**src/rtl/kbd_pkg.sv**
```systemverilog
// Shared codes, FSM state and error encodings for the PS/2 host command sequencer.
// INIT/BATWAIT states exist only when KBD_CMD_SEQ_INIT_EN is defined.
package kbd_pkg;

    localparam logic [7:0] KBD_ACK        = 8'hFA;
    localparam logic [7:0] KBD_RESEND     = 8'hFE;
    localparam logic [7:0] KBD_BAT_OK     = 8'hAA;
    localparam logic [7:0] KBD_CMD_RESET  = 8'hFF;
    localparam logic [7:0] KBD_CMD_SETLED = 8'hED;

    typedef enum logic [2:0] {
        ST_IDLE,
        ST_SEND,
        ST_TXWAIT,
        ST_ACKWAIT,
        ST_FIN
`ifdef KBD_CMD_SEQ_INIT_EN
        ,
        ST_INIT,
        ST_BATWAIT
`endif
    } seq_state_t;

    typedef enum logic [1:0] {
        ERR_OK    = 2'b00,
        ERR_TOUT  = 2'b01,
        ERR_RETRY = 2'b10,
        ERR_TX    = 2'b11
    } cmd_err_t;

endpackage

```
**src/rtl/kbd_tout_timer.sv**
```systemverilog
// Saturating 32-bit response timer; expired once the count reaches limit_i-1.
module kbd_tout_timer (
    input  logic        clk,
    input  logic        rst,
    input  logic        clr_i,
    input  logic        en_i,
    input  logic [31:0] limit_i,
    output logic        expired_o
);

    logic [31:0] cnt_q;

    always_ff @(posedge clk) begin
        if (rst) begin
            cnt_q <= '0;
        end else if (clr_i) begin
            cnt_q <= '0;
        end else if (en_i && (cnt_q != 32'hFFFF_FFFF)) begin
            cnt_q <= cnt_q + 32'd1;
        end
    end

    // Widened so a limit of 0 expires at once instead of wrapping.
    assign expired_o = ({1'b0, cnt_q} + 33'd1) >= {1'b0, limit_i};

endmodule

```
**src/rtl/kbd_cmd_seq.sv**
```systemverilog
// PS/2 host command sequencer: sends 1-2 byte commands, handles ACK/RESEND/timeout, forwards scan codes.
// Define KBD_CMD_SEQ_INIT_EN to send a keyboard reset and wait for BAT after reset.
module kbd_cmd_seq
    import kbd_pkg::*;
#(
    parameter logic [31:0] ACK_TOUT  = 32'd2_000_000,
    parameter int unsigned MAX_RETRY = 3,
    parameter logic [31:0] BAT_TOUT  = 32'd100_000_000
) (
    input  logic       clk,
    input  logic       rst,
    input  logic       cmd_req,
    input  logic [7:0] cmd_byte,
    input  logic       cmd_has_arg,
    input  logic [7:0] cmd_arg,
    output logic       cmd_busy,
    output logic       cmd_done,
    output logic [1:0] cmd_err,
    output logic       tx_start,
    output logic [7:0] tx_data,
    input  logic       tx_done,
    input  logic       tx_fail,
    output logic       host_oe,
    input  logic [7:0] scode,
    input  logic       scode_en,
    output logic [7:0] key_code,
    output logic       key_en
);

    seq_state_t  state_q, state_d;
    logic [7:0]  cmd_q, cmd_d, arg_q, arg_d;
    logic        has_arg_q, has_arg_d, byte_sel_q, byte_sel_d;
    logic [31:0] retry_q, retry_d;
    cmd_err_t    err_d;
    logic        tmr_clr, tmr_en, tmr_expired, consume, bat_phase;
    logic [31:0] tout_limit;

    logic        tx_start_q, host_oe_q, cmd_done_q, key_en_q;
    logic [7:0]  tx_data_q, key_code_q;
    logic [1:0]  cmd_err_q;

`ifdef KBD_CMD_SEQ_INIT_EN
    logic        init_q, init_d;
    assign bat_phase = (state_q == ST_BATWAIT);
`else
    assign bat_phase = 1'b0;
`endif

    assign tout_limit = bat_phase ? BAT_TOUT : ACK_TOUT;

    kbd_tout_timer u_timer (
        .clk       (clk),
        .rst       (rst),
        .clr_i     (tmr_clr),
        .en_i      (tmr_en),
        .limit_i   (tout_limit),
        .expired_o (tmr_expired)
    );

    always_comb begin
        state_d    = state_q;
        cmd_d      = cmd_q;
        arg_d      = arg_q;
        has_arg_d  = has_arg_q;
        byte_sel_d = byte_sel_q;
        retry_d    = retry_q;
        err_d      = ERR_OK;
        tmr_clr    = 1'b0;
        tmr_en     = 1'b0;
        consume    = 1'b0;
`ifdef KBD_CMD_SEQ_INIT_EN
        init_d     = init_q;
`endif
        unique case (state_q)
            ST_IDLE: begin
                if (cmd_req) begin
                    cmd_d      = cmd_byte;
                    arg_d      = cmd_arg;
                    has_arg_d  = cmd_has_arg;
                    byte_sel_d = 1'b0;
                    retry_d    = '0;
                    state_d    = ST_SEND;
                end
            end
            ST_SEND: state_d = ST_TXWAIT;
            ST_TXWAIT: begin
                if (tx_done) begin
                    if (tx_fail) begin
                        err_d   = ERR_TX;
                        state_d = ST_FIN;
                    end else begin
                        tmr_clr = 1'b1;
                        state_d = ST_ACKWAIT;
                    end
                end
            end
            ST_ACKWAIT: begin
                tmr_en = 1'b1;
                if (scode_en && (scode == KBD_ACK)) begin
                    consume = 1'b1;
                    if (!byte_sel_q && has_arg_q) begin
                        byte_sel_d = 1'b1;
                        retry_d    = '0;
                        state_d    = ST_SEND;
`ifdef KBD_CMD_SEQ_INIT_EN
                    end else if (init_q) begin
                        tmr_clr = 1'b1;
                        state_d = ST_BATWAIT;
`endif
                    end else begin
                        state_d = ST_FIN;
                    end
                end else if (scode_en && (scode == KBD_RESEND)) begin
                    consume = 1'b1;
                    if (retry_q < MAX_RETRY) begin
                        retry_d = retry_q + 32'd1;
                        state_d = ST_SEND;
                    end else begin
                        err_d   = ERR_RETRY;
                        state_d = ST_FIN;
                    end
                end else if (tmr_expired && !scode_en) begin
                    // Any strobe holds off the timeout for a cycle; the saturated count catches it next cycle.
                    err_d   = ERR_TOUT;
                    state_d = ST_FIN;
                end
            end
            ST_FIN: state_d = ST_IDLE;
`ifdef KBD_CMD_SEQ_INIT_EN
            ST_INIT: begin
                init_d     = 1'b1;
                cmd_d      = KBD_CMD_RESET;
                has_arg_d  = 1'b0;
                byte_sel_d = 1'b0;
                retry_d    = '0;
                state_d    = ST_SEND;
            end
            ST_BATWAIT: begin
                tmr_en = 1'b1;
                if (scode_en && (scode == KBD_BAT_OK)) begin
                    consume = 1'b1;
                    state_d = ST_FIN;
                end else if (tmr_expired && !scode_en) begin
                    err_d   = ERR_TOUT;
                    state_d = ST_FIN;
                end
            end
`endif
            default: state_d = ST_IDLE;
        endcase
`ifdef KBD_CMD_SEQ_INIT_EN
        // Power-up sequence reports every failure as a timeout.
        if (init_q && (state_d == ST_FIN)) begin
            err_d  = (err_d == ERR_OK) ? ERR_OK : ERR_TOUT;
            init_d = 1'b0;
        end
`endif
    end

    always_ff @(posedge clk) begin
        if (rst) begin
`ifdef KBD_CMD_SEQ_INIT_EN
            state_q <= ST_INIT;
            init_q  <= 1'b1;
`else
            state_q <= ST_IDLE;
`endif
            byte_sel_q <= 1'b0;
            retry_q    <= '0;
            tx_start_q <= 1'b0;
            tx_data_q  <= 8'h00;
            host_oe_q  <= 1'b0;
            cmd_done_q <= 1'b0;
            cmd_err_q  <= 2'b00;
            key_en_q   <= 1'b0;
            key_code_q <= 8'h00;
        end else begin
            state_q    <= state_d;
`ifdef KBD_CMD_SEQ_INIT_EN
            init_q     <= init_d;
`endif
            byte_sel_q <= byte_sel_d;
            retry_q    <= retry_d;
            tx_start_q <= (state_q == ST_SEND);
            if (state_q == ST_SEND) begin
                tx_data_q <= byte_sel_q ? arg_q : cmd_q;
                host_oe_q <= 1'b1;
            end else if ((state_q == ST_TXWAIT) && tx_done) begin
                host_oe_q <= 1'b0;
            end
            cmd_done_q <= (state_d == ST_FIN);
            cmd_err_q  <= (state_d == ST_FIN) ? err_d : ERR_OK;
            key_en_q   <= scode_en && !host_oe_q && !consume;
            if (scode_en && !host_oe_q && !consume) begin
                key_code_q <= scode;
            end
        end
    end

    // Command payload is only meaningful once latched, so it carries no reset.
    always_ff @(posedge clk) begin
        cmd_q     <= cmd_d;
        arg_q     <= arg_d;
        has_arg_q <= has_arg_d;
    end

    assign cmd_busy = (state_q != ST_IDLE);
    assign cmd_done = cmd_done_q;
    assign cmd_err  = cmd_err_q;
    assign tx_start = tx_start_q;
    assign tx_data  = tx_data_q;
    assign host_oe  = host_oe_q;
    assign key_en   = key_en_q;
    assign key_code = key_code_q;

endmodule
```
**config.mk**
```make
export PLATFORM = ihp-sg13g2
export DESIGN_NAME = kbd_cmd_seq
export DESIGN_NICKNAME = d
export VERILOG_FILES = /design/src/rtl/kbd_pkg.sv /design/src/rtl/kbd_tout_timer.sv /design/src/rtl/kbd_cmd_seq.sv
export SDC_FILE = /design/constraint.sdc
export NUM_CORES = 1
export LEC_CHECK = 0
export ABC_AREA = 1
export BUFFER_PORTS_ARGS = -buffer_cell sg13g2_buf_2
export CELL_PAD_IN_SITES_DETAIL_PLACEMENT = 2
export CELL_PAD_IN_SITES_GLOBAL_PLACEMENT = 2
export CORE_MARGIN = 22
export CORE_UTILIZATION = 40
export DETAILED_ROUTE_END_ITERATION = 12
export PLACE_DENSITY_LB_ADDON = 0.25
export SLEW_MARGIN = 20
export SYNTH_ARGS = -nofsm -noshare
export SYNTH_HDL_FRONTEND = slang
export SYNTH_SLANG_ARGS = --single-unit
export TNS_END_PERCENT = 20
```
**constraint.sdc**
```tcl
create_clock -name clk -period 2.95 [get_ports clk]
set_clock_uncertainty 0.05 [all_clocks]
set_input_delay 0.295 -clock clk [delete_from_list [all_inputs] [get_ports clk]]
set_output_delay 0.295 -clock clk [all_outputs]
set_load 0.05 [all_outputs]
```
==> flow_metrics.env, run 1 <==
export IMPL_outcome="finished, violations left"
export IMPL_violations="max-fanout violations"
export IMPL_hp_class="in -> reg"
export IMPL_fin_cells=748
export IMPL_ant_nets=0
export IMPL_grt_pass1_wl_um=29700
export IMPL_drive_gt1_share_pct=13.8
export IMPL_p_seq_share_pct=57.9
export IMPL_io_buffers=53
export IMPL_antenna_cells=0
export IMPL_fin_ws_ps=180
export IMPL_post_route_period_util_pct=93.9
export IMPL_wirelength_um=18400
export IMPL_cts_buffer_depth=2
export IMPL_synth_seq_area_share_pct=55.4
export IMPL_fillers=1473
export IMPL_firstDrtPassIters=4
export IMPL_drv_fanout=1
export IMPL_design_area_mm2=0.0115
export IMPL_vdd_ir_drop_max_mv=3.90
export IMPL_synthCells=546
export IMPL_dr_wl_metal3_um=7700
export IMPL_drc=0
export IMPL_reg2reg_to="u_timer.cnt_q[16]$_SDFFE_PP0P_"
export IMPL_start_util_pct=40.6
export IMPL_powerDensity_mw_per_mm2=314
export IMPL_r2r_start="u_timer.cnt_q[0]$_SDFFE_PP0P_"
export IMPL_p_sw_w=0.000629
export IMPL_min_delay_start="cmd_has_arg"
export IMPL_setup_tns_ps=0
export IMPL_cap_violations=0
export IMPL_crit_arrival_ps=2890
export IMPL_critPathSlowestCell="dfrbpq_1"
export IMPL_dr_total_vias=4053
export IMPL_worstSetupStartpointType="flip-flop"
export IMPL_routedWlPerCell_um=24.6
export IMPL_grt_max_degree=17
export IMPL_cp_required_ps=3070
export IMPL_power_total_w=0.00361
export IMPL_io_pin_count=54
export IMPL_p_int_w=0.00298
export IMPL_pre_cts_slack_ps=70.9
export IMPL_nNetsFinal=775
export IMPL_cts_sinks=106
export IMPL_comb_power_share_pct=8.0
export IMPL_die_area_mm2=0.0388
export IMPL_ys_ff_latch=106
export IMPL_setup_viol_count_final=0
export IMPL_crit_path_end_kind="flip-flop"
export IMPL_p_leak_nw=763
export IMPL_placed_cell_area_mm2=0.0106
export IMPL_taps=0
export IMPL_cts_root_buf="buf_8"
export IMPL_die_w_um=197
export IMPL_worst_pin_slew_ps=459
export IMPL_crit_end="u_timer.cnt_q[16]$_SDFFE_PP0P_"
export IMPL_coreArea_mm2=0.0231
export IMPL_ys_warn_count=1
export IMPL_numCtsBuffers=17
export IMPL_clk_pin_slew_ps=30
export IMPL_synth_top_cell_by_area="dfrbpq_1"
export IMPL_r2r_slack_ps=180
export IMPL_rows=40
export IMPL_cpPeakStageDelay_ps=220
export IMPL_clock_latency_ps=300
export IMPL_ys_flop_type="dfrbpq_1"
export IMPL_worstPathCellList="nand2_2 > nor3_2 > nand4_1 > nor3_2 > nand4_1 > nor3_2 > nand3_1 > nor2_2 > nand2_2 > nor2b_2 > nand3_1 > nor4_2 > buf_2 > nand4_1 > nand2_2 > buf_1 > nor2b_1 > nor3_2"
export IMPL_synth_area_top_cells="dfrbpq_1 55%, a21oi_1 4.7%, nor2_1 4.5%"
export IMPL_cts_tree="done"
export IMPL_die_h_um=197
export IMPL_slew_headroom_pct=81.7
export IMPL_switching_share_pct=17.4
export IMPL_gp_congestion=0.519
export IMPL_dpl_cell_count=714
export IMPL_dp_hpwl_um=14300
export IMPL_fmax_ghz=0.361
export IMPL_crit_start="u_timer.cnt_q[0]$_SDFFE_PP0P_"
export IMPL_syn_avg_cell_area_um2=17.2
export IMPL_metal2_length_um=10600
export IMPL_antenna_found_initial=0
export IMPL_r2r_cells=18
export IMPL_cp_max_fo=8
export IMPL_p_clk_share_pct=34.1
export IMPL_via_per_inst=5.42
export IMPL_grt_pass1_vias=4544
export IMPL_syn_area_mm2=0.00937
export IMPL_mostFrequentLayoutCells="106 x dfrbpq_1, 106 x tiehi, 58 x inv_1, 58 x buf_2, 57 x nor2_1"
export IMPL_finalCriticalPeriod_ps=2770
export IMPL_slew_viol_final=0
export IMPL_h_tree_depth=4
export IMPL_hold_viol=0
export IMPL_area_growth_pct=22.8
export IMPL_crit_type="reg -> reg"
export IMPL_grt_overflow_total=0
export IMPL_track_usage_pct=6.65
export IMPL_drt_iter0_drc=152
export IMPL_detailroute_wirelength_metal4_um=86
export IMPL_yosys_area_top_type_share_pct=55.4
export IMPL_synth_distinct_cells=28
export IMPL_crit_top_cell="nor3_2"
-- worst min path at each step --
stage,depth (start not counted),to
after floorplan,2,retry_q[23]$_SDFFE_PP0P_
after global placement,2,retry_q[7]$_SDFFE_PP0P_
after detailed placement,2,retry_q[31]$_SDFFE_PP0P_
after CTS,3,has_arg_q$_DFFE_PP_
after global routing,3,has_arg_q$_DFFE_PP_
final,3,has_arg_q$_DFFE_PP_
-- cells in the mapped netlist, drive strengths merged, types with 7 or more instances --
| master | number |
|---|---|
| a21oi | 49 |
| and3 | 26 |
| buf | 29 |
| dfrbpq | 106 |
| inv | 52 |
| mux2 | 15 |
| nand2 | 49 |
| nand3 | 19 |
| nand4 | 12 |
| nor2 | 59 |
| nor2b | 25 |
| nor3 | 36 |
| nor4 | 7 |
| o21ai | 28 |
| xnor2 | 13 |
| xor2 | 7 |
-- routing by layer --
layer	vias up	share of wire [%]	global-route usage, %
Metal1	2181	-	-
Metal2	1844	58	17.2
Metal3	28	42	10.2
Metal4	0	0.47	0
Metal5	-	0	0
-- area by class of cell --
class / count / area, um2 / area share [%]
clock buffer: 17 / 749 / 6.51
clock inverter: 6 / 32.7 / 0.284
inverter: 52 / 283 / 2.46
multi-input combinational: 358 / 3620 / 31.4
sequential: 106 / 5190 / 45.1
tie: 106 / 769 / 6.69
timing repair buffer: 103 / 860 / 7.48
-- power groups by stage --
stage               clock [W]  sequential [W]  combinational [W]
CTS                   0.00126         0.00209           0.000288
global placement            0         0.00210           0.000274
detailed placement          0         0.00211           0.000286
floorplan                   0         0.00213           0.000164
global route          0.00132         0.00210           0.000324
finish                0.00123         0.00209           0.000288
-- registers in the layout (all words and copies together), names as in the netlist --
signal	cells
arg_q	8
byte_sel_q	1
cmd_done	1
cmd_err	2
cmd_q	8
has_arg_q	1
host_oe	1
key_code	8
key_en	1
retry_q	32
state_q	2
tx_data	8
tx_start	1
u_timer.cnt_q	32
-- kinds of logic (layout without fill, tap and decap cells) --
family                    after synthesis  after routing  share of synthesized area (%)
xor gates and xnor gates               20             20                           3.10
muxes                                  15             15                           2.90
and+or+nand+nor                       246            246                           25.1
DFF                                   106            106                           55.4
buffers and inverters                  81            178                           5.95
other                                   1            106                         0.0775
AOI/OAI and AO/OA                      77             77                           7.46
-- critical path, delay by kind of cell, from the launching register on --
| kind | cells | cell delay (ps) |
|---|---|---|
| flops | 1 | 220 |
| simple gates | 16 | 2090 |
| buf+inv | 2 | 270 |
-- stage by stage --
stage	hold WS, ps	utilization, %
2_1_floorplan	208	-
3_3_place_gp	223	46.0
3_5_place_dp	227	46.0
4_1_cts	102	49.4
5_1_grt	100	49.8
6_report	118	49.8
-- timing repair --
| action | in CTS | in global routing |
|---|---|---|
| endpoints found under the setup margin | 0 | 29 |
| setup buffers | 0 | 11 |
| hold endpoints to repair | 0 | 0 |
| gates resized for setup | 0 | 7 |
| hold buffers | 0 | 0 |
Note: power is estimated with default switching activity, not from simulation.
==> inputs of run 2 (changes only) <==
--- a/config.mk
+++ b/config.mk
@@ -10,7 +10,8 @@
 export CELL_PAD_IN_SITES_DETAIL_PLACEMENT = 2
 export CELL_PAD_IN_SITES_GLOBAL_PLACEMENT = 2
 export CORE_MARGIN = 22
-export CORE_UTILIZATION = 40
+export CORE_UTILIZATION = 41
+export CTS_BUF_LIST = sg13g2_buf_8
 export DETAILED_ROUTE_END_ITERATION = 12
 export PLACE_DENSITY_LB_ADDON = 0.25
 export SLEW_MARGIN = 20
==> flow_metrics.env, run 2 (synthesis gave the netlist of run 1 again) <==
export IMPL_cp_max_fo=8
export IMPL_detailroute_wirelength_metal4_um=89
export IMPL_critPathBufInv=2
export IMPL_fin_ws_ps=243
export IMPL_nNetsFinal=766
export IMPL_dr_wl_metal3_um=7190
export IMPL_crit_type="reg -> reg"
export IMPL_area_growth_pct=18.3
export IMPL_ctsHoldBuffers=0
export IMPL_dp_hpwl_um=14000
export IMPL_firstDrtPassIters=4
export IMPL_cpPeakStageDelay_ps=230
export IMPL_grt_max_degree=17
export IMPL_die_h_um=195
export IMPL_grt_pass1_wl_um=29000
export IMPL_wirelength_um=17500
export IMPL_outcome="finished, violations left"
export IMPL_crit_arrival_ps=2760
export IMPL_drive_gt1_share_pct=13.9
export IMPL_cts_tree="done"
export IMPL_cts_root_buf="buf_8"
export IMPL_cts_sinks=106
export IMPL_violations="max-fanout violations"
export IMPL_coreArea_mm2=0.0222
export IMPL_hold_depth=2
export IMPL_fmax_ghz=0.369
export IMPL_critPathSlowestCell="dfrbpq_1"
export IMPL_routedWlPerCell_um=23.7
export IMPL_drv_fanout=1
export IMPL_slew_headroom_pct=79.6
export IMPL_setup_viol_count_final=0
export IMPL_clock_latency_ps=240
export IMPL_metal2_length_um=10200
export IMPL_gp_congestion=0.519
export IMPL_dr_total_vias=3951
export IMPL_dpl_cell_count=713
export IMPL_cp_required_ps=3000
export IMPL_antenna_found_initial=0
export IMPL_antenna_cells=0
export IMPL_slew_viol_final=0
export IMPL_reg_top3="retry_q (32), u_timer.cnt_q (32)"
export IMPL_mostFrequentLayoutCells="106 x dfrbpq_1, 106 x tiehi, 59 x buf_2"
export IMPL_r2r_start="u_timer.cnt_q[0]$_SDFFE_PP0P_"
export IMPL_min_delay_start="rst"
export IMPL_final_core_util_pct=49.9
export IMPL_pre_cts_slack_ps=55.6
export IMPL_die_area_mm2=0.0381
export IMPL_die_w_um=195
export IMPL_via_per_inst=5.35
export IMPL_numCtsBuffers=17
export IMPL_grt_pass1_vias=4528
export IMPL_placed_cell_area_mm2=0.0106
export IMPL_crit_path_end_kind="flip-flop"
export IMPL_finalCriticalPeriod_ps=2710
export IMPL_fin_cells=739
export IMPL_r2r_slack_ps=240
export IMPL_critical_path_top_delay_family="simple AND/OR/NAND/NOR gates"
export IMPL_worst_pin_slew_ps=511
export IMPL_worstSetupStartpointType="flip-flop"
export IMPL_design_area_mm2=0.0111
export IMPL_hp_class="in -> reg"
export IMPL_r2r_cells=17
export IMPL_rows=39
export IMPL_hold_viol=0
export IMPL_hold_worst_slack_ps=176
export IMPL_clk_pin_slew_ps=30
export IMPL_worstHoldEndpoint="state_q[0]$_SDFF_PP0_"
export IMPL_cts_buffer_depth=2
export IMPL_post_route_period_util_pct=91.8
export IMPL_grt_setup_unrepaired="yes"
export IMPL_taps=0
export IMPL_p_leak_nw=727
export IMPL_reg2reg_to="u_timer.cnt_q[26]$_SDFFE_PP0P_"
export IMPL_track_usage_pct=6.48
export IMPL_worstPathCellList="nand2_2 > nor3_2 > nand4_1 > nor3_2 > nand4_1 > nor3_2 > nand3_1 > nor2_2 > nand2_2 > nor2b_2 > nand3_1 > nor4_2 > nand4_1 > buf_1 > buf_2 > nand3_1 > a21oi_1"
export IMPL_h_tree_depth=4
export IMPL_grt_overflow_total=0
export IMPL_io_pin_count=54
export IMPL_ant_nets=0
export IMPL_drc=0
export IMPL_path_depth=17
export IMPL_vdd_ir_drop_max_mv=2.51
export IMPL_io_buffers=53
export IMPL_powerDensity_mw_per_mm2=284
export IMPL_start_util_pct=42.2
export IMPL_drt_iter0_drc=156
export IMPL_cap_violations=0
run 2: what timing repair did:
item / CTS / global route
setup endpoints to repair: 0 / 30
setup buffers: 0 / 3
gates resized for setup: 0 / 7
run 2: layout make-up:
| type | instances | area [um2] |
|---|---|---|
| fillers | 1415 | 11100 |
| flip-flops and latches | 106 | 5190 |
| multi-input cells | 358 | 3620 |
| repair buffers | 94 | 789 |
| tie cells | 106 | 769 |
| clock buffers | 17 | 401 |
| inverters | 52 | 283 |
| clock inverters | 6 | 32.7 |
run 2: worst max path at each step:
stage                                        startpoint                        endpoint  slack (ps)
after floorplan           u_timer.cnt_q[0]$_SDFFE_PP0P_   u_timer.cnt_q[7]$_SDFFE_PP0P_         460
after global placement    u_timer.cnt_q[0]$_SDFFE_PP0P_  u_timer.cnt_q[14]$_SDFFE_PP0P_         250
after detailed placement  u_timer.cnt_q[0]$_SDFFE_PP0P_  u_timer.cnt_q[17]$_SDFFE_PP0P_          60
after CTS                 u_timer.cnt_q[0]$_SDFFE_PP0P_  u_timer.cnt_q[17]$_SDFFE_PP0P_          30
after global routing      u_timer.cnt_q[0]$_SDFFE_PP0P_  u_timer.cnt_q[19]$_SDFFE_PP0P_         -20
final                     u_timer.cnt_q[0]$_SDFFE_PP0P_  u_timer.cnt_q[26]$_SDFFE_PP0P_         240
run 2: metrics by stage:
stage / power [W] / setup TNS, ps
after floorplan: 0.00230 / 0
after global placement: 0.00237 / 0
after detailed placement: 0.00239 / 0
after CTS: 0.00317 / 0
after global routing: 0.00326 / -103
final: 0.00315 / 0
run 2: report_power, final:
part / switching, W / internal (W) / total, W
registers: 0.0000327 / 0.00205 / 0.00209
logic: 0.000180 / 0.000103 / 0.000283
clock network: 0.000353 / 0.000426 / 0.000780
total: 0.000565 / 0.00258 / 0.00315
run 2: per-layer routing:
layer | global-route usage [%] | part of all wire [%] | vias to the layer above
Metal5 | 0 | 0 | -
Metal4 | 0 | 0.51 | 0
Metal3 | 9.64 | 41 | 22
Metal2 | 17.2 | 58 | 1759
Metal1 | - | - | 2170
==> inputs of run 3 (changes only) <==
--- a/config.mk
+++ b/config.mk
@@ -10,7 +10,7 @@
 export CELL_PAD_IN_SITES_DETAIL_PLACEMENT = 2
 export CELL_PAD_IN_SITES_GLOBAL_PLACEMENT = 2
 export CORE_MARGIN = 22
-export CORE_UTILIZATION = 41
+export CORE_UTILIZATION = 40
 export CTS_BUF_LIST = sg13g2_buf_8
 export DETAILED_ROUTE_END_ITERATION = 12
 export PLACE_DENSITY_LB_ADDON = 0.25
==> flow_metrics.env, run 3 (synthesis gave the netlist of run 1 again) <==
export IMPL_outcome="finished, violations left"
export IMPL_violations="max-fanout violations"
export IMPL_grt_max_degree=17
export IMPL_grt_setup_unrepaired="yes"
export IMPL_h_tree_depth=4
export IMPL_ant_nets=0
export IMPL_slew_headroom_pct=81.4
export IMPL_crit_path_end_kind="flip-flop"
export IMPL_design_area_mm2=0.0112
export IMPL_numCtsBuffers=17
export IMPL_io_pin_count=54
export IMPL_fin_ws_ps=176
export IMPL_drt_iter0_drc=109
export IMPL_io_buffers=53
export IMPL_cp_required_ps=3000
export IMPL_die_area_mm2=0.0388
export IMPL_worst_pin_slew_ps=467
export IMPL_antenna_cells=0
export IMPL_gp_congestion=0.519
export IMPL_post_route_period_util_pct=94.0
export IMPL_placed_cell_area_mm2=0.0106
export IMPL_crit_arrival_ps=2830
export IMPL_slew_viol_final=0
export IMPL_mostFrequentLayoutCells="106 x dfrbpq_1, 106 x tiehi, 58 x inv_1, 58 x buf_2, 57 x nor2_1"
export IMPL_crit_type="reg -> reg"
export IMPL_area_growth_pct=19.1
export IMPL_power_total_w=0.00314
export IMPL_die_h_um=197
export IMPL_hp_class="in -> reg"
export IMPL_final_core_util_pct=48.3
export IMPL_start_util_pct=40.6
export IMPL_routedWlPerCell_um=24.0
export IMPL_track_usage_pct=6.46
export IMPL_via_per_inst=5.40
export IMPL_cp_max_fo=8
export IMPL_pre_cts_slack_ps=70.9
export IMPL_dr_total_vias=4039
export IMPL_cts_root_buf="buf_8"
export IMPL_drv_fanout=1
export IMPL_fmax_ghz=0.360
export IMPL_cts_sinks=106
export IMPL_rows=40
export IMPL_grt_pass1_vias=4524
export IMPL_grt_overflow_total=0
export IMPL_coreArea_mm2=0.0231
export IMPL_dp_hpwl_um=14300
export IMPL_reg_top3="retry_q (32), u_timer.cnt_q (32)"
export IMPL_cts_tree="done"
export IMPL_setup_viol_count_final=0
export IMPL_nNetsFinal=775
export IMPL_grt_pass1_wl_um=29000
export IMPL_clk_pin_slew_ps=30
export IMPL_die_w_um=197
export IMPL_vdd_ir_drop_max_mv=6.44
export IMPL_cts_buffer_depth=2
export IMPL_powerDensity_mw_per_mm2=282
export IMPL_drive_gt1_share_pct=13.8
export IMPL_hold_worst_slack_ps=176
export IMPL_taps=0
export IMPL_antenna_found_initial=0
export IMPL_clock_latency_ps=240
export IMPL_cap_violations=0
export IMPL_worstSetupStartpointType="flip-flop"
export IMPL_hold_viol=0
export IMPL_finalCriticalPeriod_ps=2770
export IMPL_p_leak_nw=773
export IMPL_wirelength_um=18000
export IMPL_firstDrtPassIters=4
export IMPL_fillers=1502
export IMPL_drc=0
-- run 3: area by class of cell --
type,instances,area [um2],area share [%]
sequential,106,5190,46.6
multi-input combinational,358,3620,32.4
clock buffer,17,401,3.59
tie,106,769,6.90
clock inverter,6,32.7,0.293
timing repair buffer,103,860,7.71
inverter,52,283,2.54
-- run 3: path summary, 6_finish.rpt --
kind | endpoint | cells past startpoint | slack (ps) | startpoint
worst max-delay path | u_timer.cnt_q[16]$_SDFFE_PP0P_ | 18 | 180 | u_timer.cnt_q[0]$_SDFFE_PP0P_
worst min-delay path | state_q[0]$_SDFF_PP0_ | 2 | 180 | rst
worst max register to register | u_timer.cnt_q[16]$_SDFFE_PP0P_ | 18 | 180 | u_timer.cnt_q[0]$_SDFFE_PP0P_
worst min register to register | retry_q[31]$_SDFFE_PP0P_ | 2 | 230 | retry_q[31]$_SDFFE_PP0P_
-- run 3: power breakdown --
| part | internal (W) | switching (W) | total, W |
|---|---|---|---|
| combinational | 0.000104 | 0.000182 | 0.000286 |
| clock | 0.000426 | 0.000343 | 0.000770 |
| sequential | 0.00205 | 0.0000330 | 0.00209 |
| total | 0.00258 | 0.000558 | 0.00314 |
-- run 3: repair_timing --
item                       4_1_cts  5_1_grt
resized for setup                0        7
setup buffers                    0       11
setup endpoints to repair        0       29
hold buffers                     0        0
-- run 3: metal layers --
metal   track usage (%)  vias up  routed length [um]
Metal1                -     2183                   -
Metal2             16.4     1825               10200
Metal3             10.1       31                7660
Metal4           0.0690        0                 133
Metal5                0        -                   0
-- run 3: worst max-delay path: stages, from the launching register on --
cell	delay [ps]
dfrbpq_1	230
nand2_2	100
nor3_2	130
nand4_1	190
nor3_2	120
nand4_1	220
nor3_2	160
nand3_1	170
nor2_2	110
nand2_2	100
nor2b_2	50
nand3_1	140
nor4_2	160
buf_2	120
nand4_1	140
nand2_2	120
buf_1	150
nor2b_1	70
nor3_2	90
-- run 3: through the flow --
| step | setup TNS (ps) | cells |
|---|---|---|
| global route | -1270 | 748 |
| detailed placement | 0 | 714 |
| global placement | 0 | 714 |
| CTS | 0 | 737 |
| finish | 0 | 748 |
| floorplan | 0 | 651 |
